## config.mk

```make
export PLATFORM = asap7
export DESIGN_NAME = pc_fetch
export DESIGN_NICKNAME = d
export VERILOG_FILES = /design/src/rtl/core_pkg.sv /design/src/rtl/pc_next.sv /design/src/rtl/pc_fetch.sv
export SDC_FILE = /design/constraint.sdc
export NUM_CORES = 1
export LEC_CHECK = 0
export ABC_AREA = 1
export BUFFER_PORTS_ARGS = -buffer_cell BUFx2_ASAP7_75t_R
export CAP_MARGIN = 20
export CORE_MARGIN = 1
export CORE_UTILIZATION = 41
export CORNER = BC
export CTS_BUF_LIST = BUFx4_ASAP7_75t_R
export CTS_CLUSTER_DIAMETER = 8
export CTS_CLUSTER_SIZE = 28
export DETAILED_ROUTE_END_ITERATION = 7
export PLACE_DENSITY = 0.63
export SLEW_MARGIN = 10
export SYNTH_ARGS = -nofsm -noshare
export SYNTH_HDL_FRONTEND = slang
export SYNTH_SLANG_ARGS = --single-unit
```

## constraint.sdc

```tcl
# times in ps, capacitances in fF
create_clock -name clk -period 380 [get_ports clk]
set_input_delay 76 -clock clk [delete_from_list [all_inputs] [get_ports clk]]
set_output_delay 76 -clock clk [all_outputs]
set_load 2 [all_outputs]
```

## src/rtl/core_pkg.sv

```systemverilog
// rtl/core_pkg.sv - shared fetch types and constants
package core_pkg;

  // Fetch FSM. HALT can only be entered on an error and is left only by reset.
  typedef enum logic {
    RUN  = 1'b0,
    HALT = 1'b1
  } fetch_state_t;

  // Sticky error code, mapped directly onto the 2-bit err output.
  typedef enum logic [1:0] {
    ERR_NONE     = 2'b00,
    ERR_MISALIGN = 2'b01,
    ERR_RANGE    = 2'b10
  } fetch_err_t;

  localparam int unsigned INSTR_BYTES = 4;

endpackage

```

## src/rtl/pc_next.sv

```systemverilog
// rtl/pc_next.sv - combinational next-PC and error select for the fetch front end
//
// Ports:
//   pc              current PC register value
//   redirect        branch/jump taken this cycle
//   redirect_target new PC requested by the redirect
//   advance         fetch buffer can take a new word (!if_valid || if_ready)
//   state           current fetch FSM state
//   pc_nxt          value to load into the PC register
//   capture         load Instr/pc into the fetch buffer
//   flush           invalidate the fetch buffer (redirect)
//   halt_req        move to HALT and record err_code
//   err_code        error to record when halt_req is set
module pc_next
  import core_pkg::*;
#(
  parameter int unsigned ADDRESS_WIDTH = 20
) (
  input  logic [31:0]  pc,
  input  logic         redirect,
  input  logic [31:0]  redirect_target,
  input  logic         advance,
  input  fetch_state_t state,
  output logic [31:0]  pc_nxt,
  output logic         capture,
  output logic         flush,
  output logic         halt_req,
  output fetch_err_t   err_code
);

  // Compare the word index against 2**ADDRESS_WIDTH in 64 bits so the limit
  // itself never overflows, whatever ADDRESS_WIDTH is.
  localparam logic [63:0] WORD_LIMIT = 64'd1 << ADDRESS_WIDTH;

  logic pc_in_range;
  assign pc_in_range = ({34'd0, pc[31:2]} < WORD_LIMIT);

  always_comb begin
    pc_nxt   = pc;
    capture  = 1'b0;
    flush    = 1'b0;
    halt_req = 1'b0;
    err_code = ERR_NONE;

    if (state == RUN) begin
      // Redirect wins over advance; a misaligned target halts without
      // touching the PC.
      if (redirect) begin
        if (redirect_target[1:0] != 2'b00) begin
          halt_req = 1'b1;
          err_code = ERR_MISALIGN;
        end else begin
          pc_nxt = redirect_target;
          flush  = 1'b1;
        end
      end else if (advance) begin
        if (!pc_in_range) begin
          halt_req = 1'b1;
          err_code = ERR_RANGE;
        end else begin
          capture = 1'b1;
          pc_nxt  = pc + 32'(INSTR_BYTES);
        end
      end
    end
  end

endmodule

```

## src/rtl/pc_fetch.sv

```systemverilog
// rtl/pc_fetch.sv - instruction fetch front end with one-entry fetch buffer
//
// Ports:
//   clk, rst         clock and synchronous active-high reset
//   PC               byte address to instruction memory (PC register)
//   Instr            word returned combinationally by instruction memory
//   redirect         branch/jump taken, load redirect_target
//   redirect_target  new PC
//   if_valid         fetch buffer holds an instruction
//   if_ready         decode accepts the buffer this cycle
//   if_instr, if_pc  buffered instruction and its PC
//   err              sticky error: 00 none, 01 misaligned, 10 out of range
//   instr_count      number of accepted instructions
module pc_fetch
  import core_pkg::*;
#(
  parameter logic [31:0] RESET_PC      = 32'h0000_0000,
  parameter int unsigned DATA_WIDTH    = 32,
  parameter int unsigned ADDRESS_WIDTH = 20
) (
  input  logic                  clk,
  input  logic                  rst,
  output logic [31:0]           PC,
  input  logic [DATA_WIDTH-1:0] Instr,
  input  logic                  redirect,
  input  logic [31:0]           redirect_target,
  output logic                  if_valid,
  input  logic                  if_ready,
  output logic [DATA_WIDTH-1:0] if_instr,
  output logic [31:0]           if_pc,
  output logic [1:0]            err,
  output logic [31:0]           instr_count
);

  fetch_state_t state;
  fetch_state_t state_nxt;
  fetch_err_t   err_q;

  logic         advance;
  logic [31:0]  pc_nxt;
  logic         capture;
  logic         flush;
  logic         halt_req;
  fetch_err_t   err_code;

  assign advance = !if_valid || if_ready;
  assign err     = err_q;

  pc_next #(
    .ADDRESS_WIDTH (ADDRESS_WIDTH)
  ) u_pc_next (
    .pc              (PC),
    .redirect        (redirect),
    .redirect_target (redirect_target),
    .advance         (advance),
    .state           (state),
    .pc_nxt          (pc_nxt),
    .capture         (capture),
    .flush           (flush),
    .halt_req        (halt_req),
    .err_code        (err_code)
  );

  always_comb begin
    state_nxt = state;
    if (halt_req) begin
      state_nxt = HALT;
    end
  end

  always_ff @(posedge clk) begin
    if (rst) begin
      state <= RUN;
    end else begin
      state <= state_nxt;
    end
  end

  always_ff @(posedge clk) begin
    if (rst) begin
      PC          <= RESET_PC;
      if_valid    <= 1'b0;
      if_instr    <= '0;
      if_pc       <= '0;
      err_q       <= ERR_NONE;
      instr_count <= '0;
    end else begin
      PC <= pc_nxt;

      // A handshake in the same cycle as a redirect or error still counts;
      // in HALT if_valid is already low, so the count holds there.
      if (if_valid && if_ready) begin
        instr_count <= instr_count + 32'd1;
      end

      if (capture) begin
        if_valid <= 1'b1;
        if_instr <= Instr;
        if_pc    <= PC;
      end else if (flush || halt_req) begin
        if_valid <= 1'b0;
      end

      if (halt_req) begin
        err_q <= err_code;
      end
    end
  end

endmodule
```

==> results.txt, run 1 <==
The flow ran to the end, and the final reports show no timing, DRC or antenna violations. The number of cell rows came out at 60. The share of layout cells above drive strength 1 is 36.1%. The depth of the worst register-to-register path came out at 7. In this run the worst hold path is classified as in -> reg. The data required time at the worst endpoint came out at between 400 and 500 ps. The via count came out at between 8000 and 9000. The post-detailed-route count of antenna-violating nets came out at 0. The first global-routing pass estimated approximately 4000 µm of wire. The critical path ends at PC[18]$_SDFFE_PP0P_. After clock tree synthesis, the clock-pin slew on the worst setup and hold paths is 23 ps. The number of resized instances in the post-cts repair step came out at 0.

The full die area is about 340 µm². The DRC violation count after routing came out at 0. The worst IR drop on VDD came out at 0.00409 V. The initial core utilization came out at 41.5%. The critical path crosses 7 cells after its start point. The cell count after placement came out at 1221. The total negative setup slack is 0 ps. The number of ports placed on the die boundary came out at 199. The synthesized cell area is 109 µm². On the final layout, the worst hold slack is 31.8 ps. Once the clock tree was built, the setup fixing pass inserted 0 buffers. After detailed routing, the average wire length per cell comes to ~2.0 µm. The horizontal extent of the die is roughly 18 µm.

The number of different library cells used by synthesis comes to 29. The half-perimeter wire length of the detailed placement result is 1920 µm. The number of H-tree levels is 4. Buffers placed on the I/O ports in this run total approximately 200.

The number of nets in the layout is 1188. The clock tree root buffer cell is BUFx4. The register cell area after layout is 38.5 µm². The iteration count of the initial detailed-routing pass came out at 4. The final worst-path cycle share came out at 76.4%. The worst-path maximum fanout is 34. The floorplan core area is ~260 µm². The worst-case headroom to the max-slew limit is approximately 43%. The final critical delay including setup and external delays is 290 ps. The share of the Yosys chip area taken by registers is 35.2%. Synthesis handed over a netlist of 937 instances.

The area of the multi-input gates is between 60 and 70 µm². The total routing resource utilization after global routing came out at a little under a tenth. The library cells used most frequently in the layout, excluding fill and tap cells, are BUFx2, INVx1, DFFHQNx1, NOR2x1, OA21x2. In this run the worst setup path begins at state$_SDFFE_PP0P_. The maximum clock frequency is 3450 MHz.

The post-synthesis area per instance is 0.117 µm². Across all register-to-register paths, the minimum setup slack is 90 ps. The remaining global-route overflow is 0.

Cells fill 48.8% of the core in the end. Clock tree synthesis found a total of 132 sinks. STA classifies the critical path startpoint as a flip-flop.

The hold-fix buffer count after cts came out at 0. The signal on the critical path passes through INVx1 > OR4x1 > NAND2x2 > INVx4 > NOR2x1 > NAND2x1 > AOI21x1. The kind of cell with the highest combined delay along the critical path is simple AND/OR/NAND/NOR gates. The number of diodes added for antenna fixing came out at 0.

The net count after synthesis came out at 1005. The static leakage is 75.6 nW. The worst register-to-register path ends at PC[18]$_SDFFE_PP0P_. In this run, synthesis produced a sequential element count of 132. At the worst endpoint, the arrival time is roughly 330 ps.

The pin count of the biggest net entering global routing is 72. The slew at the pin closest to its max-slew limit is 183 ps. The maximum clock skew at final layout came out at 4.98 ps. Setup repair after global routing left no endpoint under its margin.

The final count of hold timing violations is 0. The routed wire length is 2520 µm. The number of vias per cell after detailed routing came out at 6.49. The cell at the slowest stage of the critical path is NAND2x2.

The maximum clock path buffer count is 2. The count of pins over their slew limit is 0. At the later pin of the worst-skew pair, clock insertion delay measures between 50 and 60 ps. The critical path in this run is classified as reg -> reg. For this run, the leading register cell type out of synthesis is DFFHQNx1. The longest individual stage delay on the worst path came out at a little over 60 ps. The number of global-route vias before repair is between 7000 and 8000. In this run the power density over the cells is 14000 nW/µm². The congestion estimate from routability-driven global placement came to 0.567. TritonCTS built the clock tree. The endpoint class of the critical path is a flip-flop. The fraction of synthesis flops using an asynchronous set or reset pin is 0%. The area growth from synthesis to layout came out at 17.6%. Buffers inserted during clock tree synthesis total 17. The critical path contains buffers and inverters numbering 2 combined.

The filler cell count in the final layout came out at between 1500 and 2000. The number of max-cap violations is 0. The count of final setup violators is 0. The warning count from the yosys run is 1. The vertical die dimension is 18.3 µm. The number of DRC markers after the initial detailed-route iteration is 105. The library cell used most frequently in the layout, excluding fill and tap cells, is BUFx2. The startpoint of the most critical register-to-register path is state$_SDFFE_PP0P_. The final standard cell count with taps included and fillers excluded came out at around 1300.
==> flip-flops by register name, summed over array words and instances, names as in the netlist <==
register / count
err: 2
if_pc: 32
PC: 32
if_valid: 1
instr_count: 32
if_instr: 32
state: 1
==> cell type report <==
class / instances / area share [%]
clock buffer: 17 / 1.35
clock inverter: 15 / 1.68
inverter: 159 / 5.56
multi-input combinational: 603 / 46.7
sequential: 132 / 30.0
tap: 120 / 2.72
timing repair buffer: 207 / 12.0
==> per-stage QoR <==
| step | setup slack, ps | cell area, µm² | power (mW) |
|---|---|---|---|
| global placement | 57.2 | 125 | 1.45 |
| CTS | 95.5 | 128 | 1.82 |
| detailed placement | 54.9 | 125 | 1.45 |
| floorplan | 144 | 109 | 1.29 |
| finish | 89.8 | 128 | 1.80 |
| global route | 82.7 | 128 | 1.86 |
==> cells in the mapped netlist (3+ instances only) <==
library cell / number / area (µm²)
NOR2x1: 130 / 11.4
NOR3x1: 11 / 1.76
INVx1: 152 / 6.65
AOI211x1: 3 / 0.525
AND3x1: 37 / 3.24
NAND2x1: 106 / 9.27
OA21x2: 117 / 11.9
INVx2: 4 / 0.233
AND4x1: 9 / 0.919
AND2x2: 30 / 2.62
BUFx6f: 5 / 0.729
BUFx2: 35 / 2.55
DFFHQNx1: 132 / 38.5
NAND2x2: 3 / 0.437
AOI21x1: 51 / 5.95
OAI21x1: 38 / 4.43
XOR2x2: 7 / 1.12
OR4x1: 3 / 0.306
NAND3x1: 9 / 1.44
AO21x1: 43 / 3.76
==> power breakdown <==
part	internal, mW	total [mW]	leakage, nW	switching [mW]
logic	0.306	0.673	51.5	0.367
registers	0.692	0.748	21.6	0.0553
clock network	0.138	0.383	2.50	0.244
==> cell families (layout without fill, tap and decap cells) <==
kind of cell	after synthesis	count (layout)	share of synthesized area (%)
compound gates	256	256	24.8
xor+xnor	7	7	1.03
buf+inv	202	398	9.80
flops	132	132	35.2
simple gates	340	340	29.1
==> layer usage <==
| metal | global-route usage [%] | wire length (µm) | vias up |
|---|---|---|---|
| M1 | - | - | 3329 |
| M7 | 0 | 0 | - |
| M2 | 19.3 | 964 | 4284 |
| M6 | 0 | 0 | 0 |
| M4 | 3.41 | 196 | 135 |
| M5 | 2.50 | 100 | 0 |
| M3 | 19.0 | 1260 | 384 |
==> worst reg2reg max path: stages, from the launching register on <==
cell,delay [ps]
DFFHQNx1,43
INVx1,13
OR4x1,58
NAND2x2,65
INVx4,45
NOR2x1,36
NAND2x1,10
AOI21x1,9
==> worst min-delay path by stage <==
stage,from,to,slack (ps),depth (start not counted)
2_1_floorplan,instr_count[17]$_SDFFE_PP0P_,instr_count[17]$_SDFFE_PP0P_,39,1
3_3_place_gp,instr_count[17]$_SDFFE_PP0P_,instr_count[17]$_SDFFE_PP0P_,41,1
3_5_place_dp,if_pc[28]$_SDFFE_PP0P_,if_pc[28]$_SDFFE_PP0P_,41,2
4_1_cts,Instr[21],if_instr[21]$_SDFFE_PP0P_,30,2
5_1_grt,Instr[22],if_instr[22]$_SDFFE_PP0P_,27,2
6_report,Instr[22],if_instr[22]$_SDFFE_PP0P_,32,2
Power figures use the tool's default switching activity.
==> inputs of run 2 (changes only) <==
--- a/config.mk
+++ b/config.mk
@@ -15,7 +15,7 @@
 export CTS_CLUSTER_DIAMETER = 8
 export CTS_CLUSTER_SIZE = 28
 export DETAILED_ROUTE_END_ITERATION = 7
-export PLACE_DENSITY = 0.63
+export PLACE_DENSITY = 0.65
 export SLEW_MARGIN = 10
 export SYNTH_ARGS = -nofsm -noshare
 export SYNTH_HDL_FRONTEND = slang
==> constraint.sdc (replaced) <==
# times in ps, capacitances in fF
create_clock -name clk -period 250 [get_ports clk]
set_input_delay 50 -clock clk [delete_from_list [all_inputs] [get_ports clk]]
set_output_delay 50 -clock clk [all_outputs]
set_load 2 [all_outputs]
==> results.txt, run 2 (synthesized netlist as in run 1, its figures left out) <==
The run finished with clean final reports. The routed wire length came to 2500 µm (-0.75%). The clock buffer count from CTS was 17 (unchanged).

The static leakage came to 76.8 nW (+1.5%). TritonCTS built the clock tree. STA classifies the critical path endpoint as a flip-flop.

The data required time at the worst endpoint is 293 ps (-129 ps). The net switching power is 1.02 mW (+53%). The M4 wire length was 187 µm (-4.6%). The number of setup buffers added after CTS is 0 (unchanged).

The switching share of power came out at 37.0% (+0.074 points). The clock power share is 21.1% (about the same). The number of DRC markers after the initial detailed-route iteration came out at 135 (+29%). The first-pass GRT wire length is 3950 µm (-0.55%). The sequential fraction of design power was 41.2% (-0.2 points). The maximum clock frequency came out at 4380 MHz (+27%).

The number of cell rows is 60 (unchanged). The area growth from synthesis to layout is 18.7%. The final standard cell count with taps included and fillers excluded came out at 1263 (+0.80%). The initial core utilization is 41.5% (unchanged). Leaving out fill and tap cells, the most frequent cells in the layout are BUFx2, INVx1, DFFHQNx1, NOR2x1, OA21x2.

The count of final setup violators came out at 0 (unchanged). The post-detailed-route count of antenna-violating nets came out at 0 (unchanged). The number of nets in the layout is 1198 (+0.84%). The arrival time reported for the critical path endpoint came out at 272 ps (-61 ps).

The worst-case headroom to the max-slew limit was 56.9% (+14 points). The number of sinks on the clock net is 132 (unchanged). The power share of the combinational group is 37.7% (+0.4 points). The number of max-cap violations was 0 (unchanged).

The pin count of the biggest net entering global routing came to 52 (-28%). The startpoint class of the critical path is a flip-flop. The worst IR drop on VDD was 0.00617 V (+51%). The amount of wire on M3 after detailed routing is 1200 µm (-4.5%). The worst-path maximum fanout is 8 (-76%). Walking the worst path, the cells encountered are NOR2x1 > NAND2x1 > NOR2x1 > NAND2x1 > NOR2x1 > XOR2x2 > OAI21x1 > AOI21x1. The source-to-sink clock delay at the later pin of the worst-skew pair was 57 ps (about the same).

The vertical die dimension came out at 18.3 µm (unchanged). The total negative setup slack is 0 ps (unchanged). The count of pins over their slew limit came to 0 (unchanged). The hold-fix buffer count after cts is 0 (unchanged).

The number of diodes added for antenna fixing is 0 (unchanged). The number of ports placed on the die boundary is 199 (unchanged). The cell that appears most often on the critical path is NOR2x1. The kind of cell with the highest combined delay along the critical path is simple AND/OR/NAND/NOR gates.

The number of vias per cell after detailed routing is 6.48 (-0.17%). The remaining global-route overflow came out at 0 (unchanged). The share of layout cells above drive strength 1 is 36.7% (+0.56 points).

The full die area came out at 336 µm² (unchanged). The critical path is of the reg -> reg type. The number of H-tree levels came out at 4 (unchanged). The routed length per placed instance is 1.98 µm (-1.5%). The floorplan core area came out at 263 µm² (unchanged). The routability congestion estimate came out at 0.558 (-1.6%). The register cell area after layout came out at 38.5 µm² (unchanged). The cell sitting at the root of the clock tree is a BUFx4. The number of buffer and inverter stages on the critical path came out at 0 (-2).

The final worst-path cycle share is 91.2% (+15 points). The power density of the placed cells came out at 21200 nW/µm² (+51%). The area of the multi-input gates was 60.0 µm² (unchanged). The quantity of I/O buffers inserted on ports is 198 (unchanged). The clock-pin transition on the worst setup and hold timing paths came out at 21 ps (-2 ps).

The number of resized instances in the post-cts repair step came out at 0 (unchanged). The cell-internal power was 1.73 mW (+52%). The final core utilization came out at 49.2% (+0.47 points). The slew at the pin closest to its max-slew limit was 138 ps (-45.3 ps). The longest individual stage delay on the worst path came out at 49 ps (-11 ps). The iteration count of the initial detailed-routing pass is 3 (-1). The final critical delay including setup and external delays is 228 ps (-62.1 ps). The filler cell count in the final layout was 1508 (-4.0%). The final count of hold timing violations came to 0 (unchanged). The horizontal extent of the die came out at 18.3 µm (unchanged). The half-perimeter wire length of the detailed placement result came out at 1940 µm (+0.76%). The total routing resource utilization after global routing was 9.07% (-0.012 points).

The number of global-route vias before repair came out at 7830 (+0.28%). The maximum clock skew at final layout came out at 4.26 ps (-0.722 ps). The leading cell type in the layout, fill and taps excluded is BUFx2. The cell count after placement came out at 1231 (+0.82%). The wire length on M2 came to 984 µm (+2.1%). The maximum clock path buffer count was 2 (unchanged). The via count came to 8183 (+0.63%).

The DRC violation count after routing came out at 0 (unchanged). Setup repair after global routing left no endpoint under its margin. On the critical path, the stage with the largest delay is an instance of DFFHQNx1.

The worst hold path belongs to the class in -> reg.
run 2: cell type report:
| type | count | area share [%] |
|---|---|---|
| Clock buffer | 17 | 1.34 |
| Clock inverter | 15 | 1.81 |
| Inverter | 159 | 5.51 |
| Multi-Input combinational cell | 603 | 46.3 |
| Sequential cell | 132 | 29.7 |
| Tap cell | 120 | 2.70 |
| Timing Repair Buffer | 217 | 12.7 |
run 2: worst paths after layout:
kind	startpoint	end	slack (ps)	cells after the start
min reg2reg	instr_count[17]$_SDFFE_PP0P_	instr_count[17]$_SDFFE_PP0P_	41	1
max	PC[2]$_SDFFE_PP0P_	PC[21]$_SDFFE_PP0P_	22	8
min	Instr[2]	if_instr[2]$_SDFFE_PP0P_	6	2
max reg2reg	PC[2]$_SDFFE_PP0P_	PC[21]$_SDFFE_PP0P_	22	8
run 2: metrics by stage:
step / setup WS [ps] / total power, mW / hold slack (ps) / cell area, µm²
finish: 21.9 / 2.75 / 5.75 / 130
global placement: 33.3 / 2.21 / 40.3 / 126
global route: 13.2 / 2.84 / 1.02 / 130
detailed placement: 30.4 / 2.21 / 40.8 / 126
floorplan: 39.8 / 1.96 / 38.9 / 109
CTS: 22.0 / 2.77 / 1.96 / 130
run 2: power groups by stage:
stage / registers (mW) / clock network [mW] / logic (mW)
6_report: 1.13 / 0.580 / 1.04
5_1_grt: 1.14 / 0.611 / 1.09
4_1_cts: 1.13 / 0.588 / 1.05
3_5_place_dp: 1.17 / 0 / 1.05
3_3_place_gp: 1.17 / 0 / 1.04
2_1_floorplan: 1.16 / 0 / 0.804
run 2: layer usage:
layer	track usage (%)	up-vias	part of all wire [%]
M7	0	-	0
M6	0	0	0
M5	3.29	0	5.1
M4	2.91	143	7.5
M3	18.2	422	48
M2	20.0	4269	39
M1	-	3349	-
